**src/rtl/sm3_block_scheduler_if.sv**
```systemverilog
// Byte-stream input and block output handshakes of the SM3 block scheduler.
// Both channels are valid/ready: a transfer happens on a rising edge where valid and ready are both high.
interface sm3_block_scheduler_if;
  logic         in_valid;
  logic         in_ready;
  logic [7:0]   in_byte;
  logic         in_last;
  logic         blk_valid;
  logic         blk_ready;
  logic [511:0] blk_data;
  logic         blk_last;

  // scheduler side
  modport slave (
    input  in_valid, in_byte, in_last, blk_ready,
    output in_ready, blk_valid, blk_data, blk_last
  );

  // producer / compression-core side
  modport master (
    output in_valid, in_byte, in_last, blk_ready,
    input  in_ready, blk_valid, blk_data, blk_last
  );
endinterface

```
**src/rtl/sm3_block_scheduler.sv**
```systemverilog
// Packs a byte stream into 512-bit SM3 blocks and applies SM3 padding (0x80, zero fill,
// 64-bit big-endian bit length), emitting an extra block when the tail leaves no room.
module sm3_block_scheduler (
  input  logic                    clk,
  input  logic                    rst_n,
  sm3_block_scheduler_if.slave    bus,
  output logic                    busy,
  output logic [2:0]              dbg_state
);

  typedef enum logic [2:0] {
    S_IDLE  = 3'd0,
    S_FILL  = 3'd1,
    S_PAD   = 3'd2,
    S_EMIT  = 3'd3,
    S_EXTRA = 3'd4
  } state_e;

  state_e        state_q, state_d;
  logic [5:0]    cnt_q, cnt_d;
  logic [60:0]   total_q, total_d;
  logic [511:0]  blk_q, blk_d;
  logic          last_q, last_d;
  logic          need_extra_q, need_extra_d;
  logic          extra_marker_q, extra_marker_d;
  logic          busy_q, busy_d;

  logic          accepting;
  logic          in_accept;
  logic [6:0]    pad_p;
  logic [63:0]   bit_len;

  assign accepting = rst_n && (state_q == S_IDLE || state_q == S_FILL);
  assign in_accept = accepting && bus.in_valid;
  // In PAD, cnt has already advanced past the last byte; a wrap to 0 means the block filled up.
  assign pad_p     = (cnt_q == 6'd0) ? 7'd64 : {1'b0, cnt_q};
  assign bit_len   = {total_q, 3'b000};

  always_ff @(posedge clk or negedge rst_n) begin
    if (!rst_n) begin
      state_q        <= S_IDLE;
      cnt_q          <= '0;
      total_q        <= '0;
      blk_q          <= '0;
      last_q         <= 1'b0;
      need_extra_q   <= 1'b0;
      extra_marker_q <= 1'b0;
      busy_q         <= 1'b0;
    end else begin
      state_q        <= state_d;
      cnt_q          <= cnt_d;
      total_q        <= total_d;
      blk_q          <= blk_d;
      last_q         <= last_d;
      need_extra_q   <= need_extra_d;
      extra_marker_q <= extra_marker_d;
      busy_q         <= busy_d;
    end
  end

  always_comb begin
    state_d        = state_q;
    cnt_d          = cnt_q;
    total_d        = total_q;
    blk_d          = blk_q;
    last_d         = last_q;
    need_extra_d   = need_extra_q;
    extra_marker_d = extra_marker_q;
    busy_d         = busy_q;

    case (state_q)
      S_IDLE, S_FILL: begin
        if (in_accept) begin
          for (int k = 0; k < 64; k++) begin
            if (cnt_q == 6'(k)) blk_d[511-8*k -: 8] = bus.in_byte;
          end
          cnt_d   = cnt_q + 6'd1;
          total_d = total_q + 61'd1;
          busy_d  = 1'b1;
          state_d = S_FILL;
          if (bus.in_last) begin
            state_d = S_PAD;
          end else if (cnt_q == 6'd63) begin
            state_d      = S_EMIT;
            last_d       = 1'b0;
            need_extra_d = 1'b0;
          end
        end
      end

      S_PAD: begin
        for (int k = 0; k < 64; k++) begin
          if (7'(k) == pad_p)     blk_d[511-8*k -: 8] = 8'h80;
          else if (7'(k) > pad_p) blk_d[511-8*k -: 8] = 8'h00;
        end
        if (pad_p <= 7'd55) begin
          blk_d[63:0]  = bit_len;
          last_d       = 1'b1;
          need_extra_d = 1'b0;
        end else begin
          last_d         = 1'b0;
          need_extra_d   = 1'b1;
          extra_marker_d = (pad_p == 7'd64);
        end
        state_d = S_EMIT;
      end

      S_EMIT: begin
        if (bus.blk_ready) begin
          if (last_q) begin
            state_d = S_IDLE;
            busy_d  = 1'b0;
            cnt_d   = '0;
            total_d = '0;
            last_d  = 1'b0;
          end else if (need_extra_q) begin
            state_d = S_EXTRA;
          end else begin
            state_d = S_FILL;
          end
        end
      end

      S_EXTRA: begin
        blk_d          = '0;
        blk_d[511:504] = extra_marker_q ? 8'h80 : 8'h00;
        blk_d[63:0]    = bit_len;
        last_d         = 1'b1;
        need_extra_d   = 1'b0;
        state_d        = S_EMIT;
      end

      default: state_d = S_IDLE;
    endcase
  end

  assign bus.in_ready  = accepting;
  assign bus.blk_valid = (state_q == S_EMIT);
  assign bus.blk_data  = blk_q;
  assign bus.blk_last  = last_q;
  assign busy          = busy_q;
  assign dbg_state     = state_q;

endmodule
```
**src/flat_wrapper.sv**
```systemverilog
// flat-port wrapper written by rule: the top's interface ports become plain ports
module sm3_block_scheduler_flat 
  (clk, rst_n, busy, dbg_state, bus_in_valid, bus_in_byte, bus_in_last, bus_blk_ready, bus_in_ready, bus_blk_valid, bus_blk_data, bus_blk_last);
  sm3_block_scheduler_if bus_i ();
  input  logic clk;
  input  logic rst_n;
  output logic busy;
  output logic [2:0] dbg_state;
  input wire logic [$bits(bus_i.in_valid)-1:0] bus_in_valid;
  input wire logic [$bits(bus_i.in_byte)-1:0] bus_in_byte;
  input wire logic [$bits(bus_i.in_last)-1:0] bus_in_last;
  input wire logic [$bits(bus_i.blk_ready)-1:0] bus_blk_ready;
  output wire logic [$bits(bus_i.in_ready)-1:0] bus_in_ready;
  output wire logic [$bits(bus_i.blk_valid)-1:0] bus_blk_valid;
  output wire logic [$bits(bus_i.blk_data)-1:0] bus_blk_data;
  output wire logic [$bits(bus_i.blk_last)-1:0] bus_blk_last;
  assign bus_i.in_valid = bus_in_valid;
  assign bus_i.in_byte = bus_in_byte;
  assign bus_i.in_last = bus_in_last;
  assign bus_i.blk_ready = bus_blk_ready;
  assign bus_in_ready = bus_i.in_ready;
  assign bus_blk_valid = bus_i.blk_valid;
  assign bus_blk_data = bus_i.blk_data;
  assign bus_blk_last = bus_i.blk_last;
  sm3_block_scheduler u_core (.clk(clk), .rst_n(rst_n), .bus(bus_i), .busy(busy), .dbg_state(dbg_state));
endmodule
```
**config.mk**
```make
export PLATFORM = ihp-sg13g2
export DESIGN_NAME = sm3_block_scheduler_flat
export DESIGN_NICKNAME = d
export VERILOG_FILES = /design/src/rtl/sm3_block_scheduler_if.sv /design/src/rtl/sm3_block_scheduler.sv /design/src/flat_wrapper.sv
export SDC_FILE = /design/constraint.sdc
export NUM_CORES = 1
export LEC_CHECK = 0
export BUFFER_PORTS_ARGS = -buffer_cell sg13g2_buf_2
export CAP_MARGIN = 20
export CORE_MARGIN = 22
export CORE_UTILIZATION = 40
export DETAILED_ROUTE_END_ITERATION = 16
export SETUP_SLACK_MARGIN = 0.02
export SLEW_MARGIN = 20
export SYNTH_ARGS = -nofsm -noshare
export SYNTH_HDL_FRONTEND = slang
export SYNTH_SLANG_ARGS = --single-unit
```
**constraint.sdc**
```tcl
create_clock -name clk -period 3.5 [get_ports clk]
set_clock_uncertainty 0.2 [all_clocks]
set_input_delay 0.175 -clock clk [delete_from_list [all_inputs] [get_ports clk]]
set_output_delay 0.175 -clock clk [all_outputs]
set_load 0.02 [all_outputs]
```
**ihp-sg13g2_excerpts/config.mk**
```make
# Excerpt of ihp-sg13g2/config.mk
# A value set with ?= is a default, which the design's own settings replace.
export DONT_USE_CELLS += \
sg13g2_lgcp_1 \
sg13g2_sighold \
sg13g2_slgcp_1 \
sg13g2_dfrbp_2
export IO_PLACER_V ?= Metal2
export IO_PLACER_H ?= Metal3
export MIN_ROUTING_LAYER    ?= Metal2
export MAX_ROUTING_LAYER    ?= Metal5
```
**ihp-sg13g2_excerpts/tech.lef**
```lef
# Excerpt of ihp-sg13g2/lef/sg13g2_tech.lef
LAYER Metal1
  TYPE ROUTING ;
  DIRECTION HORIZONTAL ;
  PITCH 0.42 ;
  WIDTH 0.16 ;
END Metal1
LAYER Metal2
  TYPE ROUTING ;
  DIRECTION VERTICAL ;
  PITCH 0.48 ;
  WIDTH 0.20 ;
END Metal2
LAYER Metal3
  TYPE ROUTING ;
  DIRECTION HORIZONTAL ;
  PITCH 0.42 ;
  WIDTH 0.20 ;
END Metal3
LAYER Metal4
  TYPE ROUTING ;
  DIRECTION VERTICAL ;
  PITCH 0.48 ;
  WIDTH 0.20 ;
END Metal4
LAYER Metal5
  TYPE ROUTING ;
  DIRECTION HORIZONTAL ;
  PITCH 0.42 ;
  WIDTH 0.20 ;
END Metal5
# Excerpt of ihp-sg13g2/lef/sg13g2_stdcell.lef
SITE CoreSite
  CLASS CORE ;
  SIZE 0.48 BY 3.78 ;
END CoreSite
```
**ihp-sg13g2_excerpts/setRC.tcl**
```tcl
# Excerpt of ihp-sg13g2/setRC.tcl
# kohm/um and pF/um, for estimates until the routed wires are extracted.
set_layer_rc -layer Metal2 -resistance 2.53519E-03 -capacitance 1.69121E-04
set_layer_rc -layer Metal3 -resistance 1.54329E-03 -capacitance 1.82832E-04
set_layer_rc -layer Metal4 -resistance 6.31424E-04 -capacitance 1.66454E-04
set_layer_rc -layer Metal5 -resistance 6.84051E-04 -capacitance 8.57431E-05
set_wire_rc -signal -resistance 2.07259E-03 -capacitance 1.73072E-04
set_wire_rc -clock -resistance 2.48603E-03 -capacitance 1.44812E-04
```
**ihp-sg13g2_excerpts/cells.lib**
```liberty
/* Excerpt of the cell library that the flow read, with its values unchanged. Cells: for some kinds
   of gate, the type with the most total area after synthesis (run 1). Some cells of the worst setup
   path after layout (run 1) are included. Some of that path's arcs have their delay table, with
   only the index points near the path's slews and loads. Other cells, attributes and tables are
   omitted. */
/* ihp-sg13g2/lib/sg13g2_stdcell_typ_1p20V_25C.lib */
library (sg13g2_stdcell_typ_1p20V_25C) {
  delay_model : table_lookup;
  capacitive_load_unit (1,pf);
  leakage_power_unit : "1pW";
  time_unit : "1ns";
  voltage_unit : "1V";
  nom_temperature : 25;
  nom_voltage : 1.2;
  operating_conditions (sg13g2_stdcell_typ_1p20V_25C) {
    process : 1;
    temperature : 25;
    voltage : 1.2;
  }
  lu_table_template (TIMING_DELAY_7x7ds1) {
    variable_1 : input_net_transition;
    variable_2 : total_output_net_capacitance;
  }
  cell (sg13g2_buf_1) {
    area : 7.2576;
    pin (X) {
      direction : "output";
      function : "A";
      timing () {
        related_pin : "A";
        timing_sense : positive_unate;
        timing_type : combinational;
        cell_rise (TIMING_DELAY_7x7ds1) {
          index_1 ("0.0186, 0.0966, 0.174, 0.3294, 0.6408, 1.263, 2.5074");
          index_2 ("0.0234, 0.039, 0.0648");
          values ( \
            "0.115315, 0.158891, 0.230819", \
            "0.149228, 0.192875, 0.26469", \
            "0.170779, 0.214343, 0.286279", \
            "0.202704, 0.246186, 0.317797", \
            "0.249008, 0.292117, 0.363637", \
            "0.315172, 0.358203, 0.429152", \
            "0.406667, 0.45348, 0.525325" \
          );
        }
      }
    }
    pin (A) {
      direction : "input";
      capacitance : 0.00226339;
    }
  }
  cell (sg13g2_dfrbpq_1) {
    area : 48.9888;
    cell_leakage_power : 510.516;
    pin (Q) {
      direction : "output";
      function : "IQ";
      timing () {
        related_pin : "CLK";
        timing_sense : non_unate;
        timing_type : rising_edge;
        cell_rise (TIMING_DELAY_7x7ds1) {
          index_1 ("0.0186, 0.0966, 0.174");
          index_2 ("0.001, 0.0234");
          values ( \
            "0.156312, 0.221556", \
            "0.193883, 0.259702", \
            "0.219552, 0.28525" \
          );
        }
      }
    }
    pin (CLK) {
      direction : "input";
      capacitance : 0.00276968;
    }
    pin (D) {
      direction : "input";
      capacitance : 0.00141962;
    }
    pin (RESET_B) {
      direction : "input";
      capacitance : 0.00508666;
    }
    ff (IQ,IQN) {
      clear : "RESET_B'";
      clocked_on : "CLK";
      next_state : "D";
    }
  }
  cell (sg13g2_mux2_1) {
    area : 18.144;
    cell_leakage_power : 246.339;
    pin (X) {
      direction : "output";
      function : "(!S*A0)+(S*A1)";
      timing () {
        related_pin : "A0";
        timing_sense : positive_unate;
        timing_type : combinational;
        cell_rise (TIMING_DELAY_7x7ds1) {
          index_1 ("0.0966, 0.174, 0.3294, 0.6408");
          index_2 ("0.001, 0.0234");
          values ( \
            "0.112718, 0.182556", \
            "0.136505, 0.207222", \
            "0.170835, 0.242963", \
            "0.218396, 0.296652" \
          );
        }
      }
    }
    pin (A0) {
      direction : "input";
      capacitance : 0.00278055;
    }
    pin (A1) {
      direction : "input";
      capacitance : 0.00288461;
    }
    pin (S) {
      direction : "input";
      capacitance : 0.00505031;
    }
  }
  cell (sg13g2_nor2b_1) {
    area : 9.072;
    pin (Y) {
      direction : "output";
      function : "!(A+!B_N)";
      timing () {
        related_pin : "A";
        timing_sense : negative_unate;
        timing_type : combinational;
        cell_rise (TIMING_DELAY_7x7ds1) {
          index_1 ("0.0966, 0.174");
          index_2 ("0.108, 0.18, 0.3");
          values ( \
            "0.691437, 1.1055, 1.79641", \
            "0.725775, 1.13966, 1.83025" \
          );
        }
      }
    }
    pin (A) {
      direction : "input";
      capacitance : 0.00292348;
    }
    pin (B_N) {
      direction : "input";
      capacitance : 0.00226593;
    }
  }
  cell (sg13g2_o21ai_1) {
    area : 9.072;
    cell_leakage_power : 126.64;
    pin (Y) {
      direction : "output";
      function : "!((A1+A2)*B1)";
    }
    pin (A1) {
      direction : "input";
      capacitance : 0.00337155;
    }
    pin (A2) {
      direction : "input";
      capacitance : 0.0033406;
    }
    pin (B1) {
      direction : "input";
      capacitance : 0.00320963;
    }
  }
  cell (sg13g2_xor2_1) {
    area : 14.5152;
    pin (X) {
      direction : "output";
      function : "(A^B)";
      timing () {
        related_pin : "A";
        timing_sense : non_unate;
        timing_type : combinational;
        cell_fall (TIMING_DELAY_7x7ds1) {
          index_1 ("0.0966, 0.174, 0.3294");
          index_2 ("0.001, 0.0234, 0.039");
          values ( \
            "0.0733045, 0.176361, 0.240873", \
            "0.0923282, 0.208669, 0.275815", \
            "0.118799, 0.262004, 0.336922" \
          );
        }
      }
    }
    pin (A) {
      direction : "input";
      capacitance : 0.00574527;
    }
    pin (B) {
      direction : "input";
      capacitance : 0.00513561;
    }
  }
}
```
Word level (Yosys, flattened, before mapping)
Cells that the tools add are included.
- $add $sub $neg: 2
- $mul: 0
- div/mod/pow operators: 0
- order comparisons: 64
- eq/ne operators: 263
- shifts and indexed selects: 0
- mux-type cells: 223
- bitwise operators: 1
- reduce and logical (&&, ||, !) cells: 80
- operators by type and width (cell ; count):
    $mux 8 ; 192
    $pmux 512 s3 ; 1
    $mux 512 ; 1
    $reduce_and 4->1 ; 66
    $eq 6x7->1 const A ; 32
    $gt 6x7->1 const A ; 32
    $eq 6x6->1 const B ; 32
    $mux 61 ; 3
    $ne 3x1->1 const B ; 55
    $ne 2x1->1 const B ; 67
    $pmux 61 s2 ; 1
    $eq 5x7->1 const A ; 16
    $gt 5x7->1 const A ; 16
    $eq 6x5->1 const B ; 16
    $mux 64 ; 1
    $add 61x1->61 const B ; 1
    $eq 4x7->1 const A ; 8
    $gt 4x7->1 const A ; 8
    $eq 6x4->1 const B ; 8
    $ne 4x1->1 const B ; 8
    $eq 3x7->1 const A ; 4
    $gt 3x7->1 const A ; 4
    $eq 6x3->1 const B ; 4
    $mux 6 ; 3
    other kinds (34) ; 54
- bits in registers: 586
- bits in latches: 0
- RAM bits: 0
- bits in read-only memories: 0
- bits of input ports: 13
- output and inout port bits: 519
- logic and storage cells: 704
- memories kept: 0

Depth between registers and ports, before layout
Gate-level depths: netlist (run 1).
- word-level depth: 7
- depth in mapped cells: 12
- depth with buffers taken out: 5

Least setup slack after synthesis (run 1)
OpenSTA, ideal clock, no wires.
- path type: reg-to-reg
- start: register u_core.state_q[2] (netlist: u_core.dbg_state[2])
- end: register u_core.blk_q[152] (netlist: u_core.bus.blk_data[152])
- setup time: 0.122 ns
- arrival time: 1.369 ns
- required time: 3.178 ns
- slack: 1.809 ns
- stages on the path, launching flop included: 10
- path buffers: 4
- period minus slack after synthesis: 1.691 ns
- cells stage by stage: dfrbpq_1 -> buf_8 -> xor2_1 -> a22oi_1 -> buf_4 -> buf_16 -> nand3b_1 -> a221oi_1 -> buf_8 -> mux2_1
- word-level cells in the longest chain between the ends: 6
- elaborated cells between the ends (all ways): 14
- those cells by class: 6 x eq/ne; 1 x mux; 7 x reduce/logical
- ends and longest elaborated chain (what ; line ; text):
    from (decl) ; sm3_block_scheduler.sv:19 ; state_e state_q, state_d;
    from (signal assigned) ; sm3_block_scheduler.sv:50 ; state_q <= state_d;
    $eq 3x1->1 or $logic_not 3->1 (tied branches) ; sm3_block_scheduler.sv:33, sm3_block_scheduler.sv:71 ;
    $logic_or 1x1->1 ; sm3_block_scheduler.sv:33 ; assign accepting = rst_n && (state_q == S_IDLE || state_q == S_FILL);
    $logic_and 1x1->1 ; sm3_block_scheduler.sv:33 ;
    $logic_and 1x1->1 ; sm3_block_scheduler.sv:34 ; assign in_accept = accepting && bus.in_valid;
    $ne 2x1->1 (no source line) ; n/a ;
    $reduce_and 4->1 (no source line) ; n/a ;
    to (signal assigned) ; sm3_block_scheduler.sv:53 ; blk_q <= blk_d;
    to (decl) ; sm3_block_scheduler.sv:22 ; logic [511:0] blk_q, blk_d;
Parallel ways exist; a longest one is shown, timed or not.
A chain may end at the register's enable or synchronous reset.

Worst setup path in the final report (run 1)
- start: register u_core.state_q[1] (netlist: u_core.dbg_state[1])
- end: register u_core.blk_q[246] (netlist: u_core.bus.blk_data[246])
Same word-level chain as after synthesis.

Cells and area after synthesis (run 1), for the excerpt's cell types
- instances and area (library cell ; count ; area (um2)):
    dfrbpq_1 ; 586 ; 28707.4
    mux2_1 ; 486 ; 8818.0
    o21ai_1 ; 171 ; 1551.3
    buf_1 ; 119 ; 863.7
    nor2b_1 ; 23 ; 208.7
    xor2_1 ; 1 ; 14.5
    types not in the excerpt (30) ; 987 ; 10054.0
    all cells ; 2373 ; 50217.6

Cell delays on the worst setup path of the routed design (run 1)
Extracted parasitics: loads include the wires, and delays are computed at the effective capacitance, not at the whole load.
- path type: reg-to-reg
- launch clock arrival: 0.3367 ns
- arc by arc (library cell ; timing arc ; edges ; wire delay to the input (ns) ; input slew (ns) ; fanout ; load capacitance (pF) ; arc delay (ns)):
    dfrbpq_1 ; CLK to Q ; rise to rise ; 0.0000 ; 0.0244 ; 4 ; 0.0186 ; 0.2103
    buf_1 ; A to X ; rise to rise ; 0.0002 ; 0.0831 ; 8 ; 0.0398 ; 0.1889
    xor2_1 ; A to X ; rise to fall ; 0.0003 ; 0.1671 ; 4 ; 0.0178 ; 0.1767
    and2_1 ; B to X ; fall to fall ; 0.0002 ; 0.1322 ; 5 ; 0.0291 ; 0.1790
    buf_1 ; A to X ; fall to fall ; 0.0006 ; 0.0971 ; 7 ; 0.0410 ; 0.1810
    nor2b_1 ; A to Y ; fall to rise ; 0.0012 ; 0.1320 ; 7 ; 0.1149 ; 0.7442
    buf_1 ; A to X ; rise to rise ; 0.0046 ; 0.9416 ; 8 ; 0.0589 ; 0.3778
    buf_1 ; A to X ; rise to rise ; 0.0002 ; 0.2473 ; 8 ; 0.0468 ; 0.2502
    mux2_1 ; A0 to X ; rise to rise ; 0.0004 ; 0.1960 ; 1 ; 0.0024 ; 0.1457
- arrival time: 2.7980 ns
- required time: 3.5088 ns
- slack: 0.7108 ns

==> impl_results.md, run 1 <==
- Core ar.: 124500 µm²
- Port bufs: 531
- Slowest cell on crit path: nor2b_1
- CTS tree: built
- Clk slew on worst S/H paths: 0.02 ns
- CTS resizes: 0
- DRT Metal2 WL: 66.38 mm
- Metal4 wire len: 5.982 mm
- Wire length on Metal3: 61.96 mm
- Final setup viols: 0
- Antenna Diode Count: 0
- Synthesized net count: 2386
- CP Cell Sequence: buf_1, xor2_1, and2_1, buf_1, nor2b_1, buf_1, buf_1, mux2_1
- Synth-to-Final Area Change: 16.13%
- Pwr Total: 30850 µW
- LEAKAGE: 4.577 µW
- Vias: 20930
- Final Hold Fails: 0
- Min Tclk post-route: 2.789 ns
- I/O pin count: 532
- Largest cells by area after synthesis: dfrbpq_1 (57%), mux2_1 (18%), o21ai_1 (3.1%), buf_2 (2.5%), a21oi_1 (2.1%)
- Total Routing Usage GR: 10.67%
- Initial antenna violation count: 1
- Htree depth: 4
- Unrepaired setup endpoints after global routing: no
- Clock Path Buffers: 3
- Starting DRT DRC Count: 1587
- Fill cells: 6956
- Cell seen most often among critical-path stages: buf_1
- Die Y: 398.3 µm
- Row count: 93
- CTS sink cnt: 586
- Placed Instances: 2875
- Final slew viol count: 0
- Post-synth top area cell: dfrbpq_1
- Worst rel slew slack: 62.45%
- Final Worst Setup Slack: 0.7108 ns
- Violated checks: fanout limit
- Crit path launch type: flip-flop
- Tapcell Cnt: 0
- Drt first pass iters: 5
- First-pass GRT wire length: 188.2 mm
- Congestion Overflow GR: 0
- Setup TNS: 0 ns
- Post-synthesis xor/xnor area fraction: 0.08671%
- Gate count of the mapped netlist: 2373
- DRT Wirelength: 134.4 mm
- Top cell type's share of synthesized area: 57.17%
- Largest net degree at the start of global routing: 17
- Crit Path Max Fanout: 8
- Vias in the first global route: 21020
- Post-Syn Area: 50220 µm²
- Non-filler cells, final: 2981
- Critical Path RT: 3.51 ns
- Register bit count reported by yosys: 586
- Worst-skew pair later-pin latency: 0.34 ns
- WS Path Type: reg -> reg
- Crit-path max cell delay: 0.74 ns
- Wire per inst: 45.10 µm
- Max-fanout violation count: 1
- Worst slack, placed: 0.5882 ns
- Peak supply drop: 9.547 mV
- Worst slew pin tran: 0.9416 ns
- Setup crit end kind: flip-flop
- Post-synthesis compound-gate area fraction: 8.260%
- Die area: 158700 µm²
- HP Class: in -> reg
- Ys Warns: 1
- Post-route clock period utilization: 79.69%
- Routability cong.: 0.6173
- Main combinational cell family by area after synthesis: multiplexers
- Register area: 28710 µm²
- Clk Tree Root Cell: buf_16
- Core Util, Final: 46.83%
- Multi-input gate area: 17720 µm²
- Die Wd: 398.3 µm
- Status: finished, violations left
- Vias per cell: 7.019
- Post-synthesis cell type count: 36
- Drt drc: 0
- Avg Cell Area, Syn: 21.16 µm²
- Post-synthesis sequential area ratio: 57.17%
- Max-cap violations: 0
- Simple-Gate Fraction of Synth Area: 9.383%
- Layout cell share with drive strength beyond 1: 22.01%
- Post-CTS Setup Inserts: 0
- Total Nets Final: 2989
- Multiplexer area fraction after synthesis: 17.56%
- Initial Util: 40.33%
- F_max: 0.3585 GHz
- Pwr dens: 529.0 nW/µm²
- Cts bufs inserted: 91
- Crit path DAT: 2.80 ns
- Hold-fix buffers, CTS: 7
- Detail Placement HPWL: 107.4 mm
- Antenna viol nets, final: 0
-- cells in the final DEF, fill, tap and decap left out, types with 2 or more instances in the layout --
master,Yosys,final
buf_1,119,303
or2_1,14,14
nand2_1,101,101
nor2_1,82,82
buf_2,136,538
nor4_1,23,23
inv_1,36,36
nor2_2,2,2
nand4_1,41,41
buf_4,62,2
dlygate4sd3_1,0,8
or4_1,14,14
and2_1,27,27
a22oi_1,37,37
a21oi_2,2,2
a221oi_1,12,12
dfrbpq_1,586,586
mux2_1,486,486
a21o_1,74,74
buf_16,1,98
nand3_1,75,75
or3_1,5,5
nor2b_1,23,23
nor3_2,4,4
nand3b_1,6,6
nand2b_1,22,22
nand2_2,4,4
nor4_2,5,5
a21oi_1,116,116
and3_1,17,17
and4_1,7,7
nor3_1,36,36
o21ai_1,171,171
xnor2_1,2,2
-- cell type report --
| type | count | area share, % |
|---|---|---|
| inverter | 37 | 0.3485 |
| clock buffer | 98 | 7.622 |
| multi-input combinational | 1409 | 30.39 |
| timing repair buffer | 851 | 12.41 |
| sequential | 586 | 49.23 |
-- state kept, by name, summed over array words and instances, names as in the netlist --
| name | count |
|---|---|
| u_core.cnt_q | 6 |
| u_core.dbg_state | 3 |
| u_core.total_q | 61 |
| u_core.extra_marker_q | 1 |
| u_core.bus.blk_data | 512 |
| u_core.busy | 1 |
| u_core.bus.blk_last | 1 |
| u_core.need_extra_q | 1 |
-- power by group --
group          switching, µW  total (µW)  internal [µW]
Clock                   2040        6110           4060
Combinational           5780       10200           4420
Sequential              1310       14500          13200
-- stage by stage --
step	instance area (µm²)	hold slack, ns
6_report	58320	0.05338
5_1_grt	58320	0.02102
4_1_cts	58300	0.0001890
3_5_place_dp	53740	0.08561
3_3_place_gp	53740	0.07899
2_1_floorplan	50220	0.07201
-- path summary, 6_finish.rpt --
path,slack [ns],endpoint,depth (start not counted),start
max,0.71,u_core.bus.blk_data[246],8,u_core.dbg_state[1]
min,0.05,u_core.bus.blk_data[511],5,bus_in_byte[7]
max reg2reg,0.71,u_core.bus.blk_data[246],8,u_core.dbg_state[1]
min reg2reg,0.09,u_core.bus.blk_data[271],2,u_core.bus.blk_data[271]
max in group asynchronous,1.01,u_core.bus.blk_data[316],10,rst_n
min in group asynchronous,0.29,u_core.dbg_state[0],2,rst_n
-- cell families after synthesis --
group                  after synthesis
AND/OR/NAND/NOR                    508
flip-flops                         586
AO/OA/AOI/OAI                      412
multiplexers                       486
buffers and inverters              378
XOR/XNOR                             3
-- worst max-delay path: cells and delay by family, from the launching register on --
family	cells	cell delay, ns
multiplexers	1	0.15
AND/OR/NAND/NOR	2	0.92
XOR/XNOR	1	0.18
buffers and inverters	4	1.00
flip-flops	1	0.21
-- metal layers --
metal	global-route usage (%)	vias up	part of all wire, %
Metal4	0.7001	16	4.4
Metal2	25.12	10170	49
Metal1	-	9932	-
Metal5	0	-	0.086
Metal3	17.62	807	46
-- synthesized netlist by cell type --
| cell type | number |
|---|---|
| dfrbpq_1 | 586 |
| mux2_1 | 486 |
| o21ai_1 | 171 |
| buf_2 | 136 |
| buf_1 | 119 |
| a21oi_1 | 116 |
| nand2_1 | 101 |
| nor2_1 | 82 |
| nand3_1 | 75 |
| a21o_1 | 74 |
| buf_4 | 62 |
| nand4_1 | 41 |
| a22oi_1 | 37 |
| inv_1 | 36 |
| nor3_1 | 36 |
| and2_1 | 27 |
| buf_8 | 23 |
| nor2b_1 | 23 |
| nor4_1 | 23 |
| nand2b_1 | 22 |
| and3_1 | 17 |
| or2_1 | 14 |
| or4_1 | 14 |
| a221oi_1 | 12 |
| and4_1 | 7 |
| nand3b_1 | 6 |
| nor4_2 | 5 |
| or3_1 | 5 |
| nand2_2 | 4 |
| nor3_2 | 4 |
| a21oi_2 | 2 |
| nor2_2 | 2 |
| xnor2_1 | 2 |
| buf_16 | 1 |
| inv_2 | 1 |
| xor2_1 | 1 |
Note: power is estimated with default switching activity, not from simulation.
==> inputs of run 2 (changes only) <==
ABC_AREA = 1   (was not set)
clock period = 2.2 ns   (was 3.5 ns; I/O delays follow)
==> impl_results.md, run 2 <==
- Clk Tree Root Cell: buf_16
- Worst slew pin tran: 0.5610 ns
- Final Hold Fails: 0
- F_max: 0.4717 GHz
- Pwr dens: 843.2 nW/µm²
- CTS sink cnt: 586
- Sw frac: 32.81%
- Vias: 23400
- Clock power frac: 19.6%
- Slowest cell on crit path: dfrbpq_2
- Largest cells by area after synthesis: dfrbpq_1 (61%), o21ai_1 (8.9%), nand2_1 (8.9%), a21oi_1 (4.8%), nor2_1 (3.6%)
- Final Worst Setup Slack: 0.08010 ns
- Sw power: 16350 µW
- P_int: 33480 µW
- First-pass GRT wire length: 186.1 mm
- Unrepaired setup endpoints after global routing: yes
- Congestion Overflow GR: 0
- Crit-path max cell delay: 0.19 ns
- Post-synthesis sequential area ratio: 60.72%
- Antenna Diode Count: 0
- Max-fanout violation count: 1
- Register area: 28710 µm²
- Layout cell share with drive strength beyond 1: 21.93%
- Largest net degree at the start of global routing: 17
- HP Class: in -> async
- Highest-count cells in the layout ignoring fill and taps: buf_2 (597), dfrbpq_1 (584), nand2_1 (560), o21ai_1 (465), buf_1 (409)
- Post-synth top cells: dfrbpq_1 (586), nand2_1 (577), o21ai_1 (465), a21oi_1 (249), nor2_1 (236)
- DRT Wirelength: 133.4 mm
- Core ar.: 116900 µm²
- Post-synthesis compound-gate area fraction: 15.10%
- Vias in the first global route: 22770
- Simple-Gate Fraction of Synth Area: 16.98%
- Max reg flops: 512
- Routability cong.: 0.5661
- Avg Cell Area, Syn: 16.67 µm²
- Multi-input gate area: 15450 µm²
- Crit path DAT: 2.13 ns
- Initial Util: 40.44%
- Cell seen most often among critical-path stages: nor3_2
- Drt drc: 0
- Worst-skew pair later-pin latency: 0.33 ns
- Clk slew on worst S/H paths: 0.03 ns
- Post-synthesis xor/xnor area fraction: 0.06140%
- Status: finished, violations left
- Die Y: 387.8 µm
- Most common cell after layout, fill and taps aside: buf_2
- WS Path Type: reg -> reg
- Cts bufs inserted: 91
- Gate count of the mapped netlist: 2836
- Sequential power share: 46.0%
- Max-cap violations: 0
- Row count: 90
- Post-synthesis cell type count: 33
- LEAKAGE: 4.005 µW
- Clock Path Buffers: 3
- Final setup viols: 0
- I/O pin count: 532
- Die Wd: 387.8 µm
- Top cell type's share of synthesized area: 60.72%
- CTS tree: built
- Main combinational cell family by area after synthesis: simple AND/OR/NAND/NOR gates
- Final slew viol count: 0
- Synthesized net count: 2849
- Tapcell Cnt: 0
- Antenna viol nets, final: 0
- Crit path launch type: flip-flop
- Critical path's top delay family: simple AND/OR/NAND/NOR gates
- Min Tclk post-route: 2.120 ns
- Top-count cell post-synth: dfrbpq_1
- Starting DRT DRC Count: 1576
- Vias per cell: 6.288
- Total Nets Final: 3729
- Critical Path RT: 2.21 ns
- Register bit count reported by yosys: 586
- Post-Syn Area: 47280 µm²
- Logic pwr share: 34.4%
- Ys Warns: 1
- Worst rel slew slack: 77.63%
- Total Routing Usage GR: 11.12%
- Port bufs: 531
- Multiplexer area fraction after synthesis: 0.1535%
- Htree depth: 4
- Die area: 150400 µm²
- Post-route clock period utilization: 96.36%
- Wire per inst: 35.85 µm
- Setup crit end kind: flip-flop
- Crit Path Max Fanout: 4
- Worst path bufs/invs: 3
- Violated checks: fanout limit
- Worst slack, placed: -0.08077 ns
- Drt first pass iters: 5
- Synth-to-Final Area Change: 25.00%
- Fill cells: 6668
- Main synth FF type: dfrbpq_1
- Peak supply drop: 84.08 mV
- CP Cell Sequence: nand2_2, nor3_2, nand4_1, nor3_2, buf_2, nand4_1, buf_1, nor3_2, nand4_1, nor3_2, buf_2, nand3_1, nand2_1, nand3_1, nand2_1
- Core Util, Final: 50.55%
- Detail Placement HPWL: 106.5 mm
- Post-synth top area cell: dfrbpq_1
- Initial antenna violation count: 0
-- run 2: cell types whose count changed in the layout (fill, tap and decap cells not counted), moves of 19 or more --
cell	delta
nand4_1	-23
buf_1	+106
buf_2	+59
a21oi_1	+126
buf_4	+19
a22oi_1	-19
o21ai_1	+294
and2_1	-20
mux2_1	-482
nand2_1	+459
buf_8	+27
a21o_1	-51
inv_1	+119
nor2_1	+149
-- run 2: metrics by stage --
step | hold slack (ns) | setup TNS, ns | total power [µW] | std cells | instance area, µm²
after global routing | 0.09485 | -0.6829 | 52150 | 3721 | 59100
final | 0.06121 | 0 | 49830 | 3721 | 59100
after floorplan | 0.007008 | 0 | 31630 | 2836 | 47280
after detailed placement | 0.07893 | -1.793 | 39740 | 3583 | 53920
after CTS | 0.006000 | 0 | 49560 | 3690 | 58520
after global placement | 0.07611 | -0.5161 | 39470 | 3583 | 53920
-- run 2: worst paths after layout --
check                                              start                        to  slack, ns  depth (start not counted)
min in group clk                u_core.bus.blk_data[266]  u_core.bus.blk_data[266]       0.08                          2
worst max-delay path                   u_core.total_q[1]        u_core.total_q[55]       0.08                         15
worst min register to register  u_core.bus.blk_data[266]  u_core.bus.blk_data[266]       0.08                          2
worst min-delay path                               rst_n        u_core.total_q[12]       0.06                          2
worst max register to register         u_core.total_q[1]        u_core.total_q[55]       0.08                         15
max in group asynchronous                          rst_n  u_core.bus.blk_data[436]       0.12                          9
-- run 2: layout make-up --
cell class                 count  area share (%)
clock buffer                  98           7.522
inverter                     167           1.581
multi-input combinational   1802           26.15
sequential                   586           48.58
timing repair buffer        1068           16.17
-- run 2: power groups by stage --
stage / Combinational, µW / Clock [µW] / Sequential [µW]
3_5_place_dp: 16800 / 0 / 23000
6_report: 17200 / 9740 / 22900
4_1_cts: 16900 / 9760 / 22900
5_1_grt: 18700 / 10200 / 23200
3_3_place_gp: 16500 / 0 / 22900
2_1_floorplan: 6970 / 0 / 24700
-- run 2: what timing repair did --
| item | CTS | global route |
|---|---|---|
| endpoints found under the setup margin | 33 | 238 |
| hold buffers | 9 | 5 |
| gates cloned | 0 | 0 |
| hold endpoints to repair | 26 | 19 |
| pin swaps | 0 | 19 |
| resized for setup | 5 | 69 |
| setup buffers | 0 | 27 |
-- run 2: cell families after synthesis --
family | Yosys count
AOI/OAI and AO/OA | 767
muxes | 4
xor gates and xnor gates | 2
DFF | 586
buffers and inverters | 448
and+or+nand+nor | 1029
-- run 2: per-layer routing --
metal	track usage (%)	wire length (µm)	vias to the layer above
Metal5	0	142	-
Metal4	0.2929	4525	13
Metal3	18.27	60950	593
Metal2	26.76	67770	11250
Metal1	-	-	11540
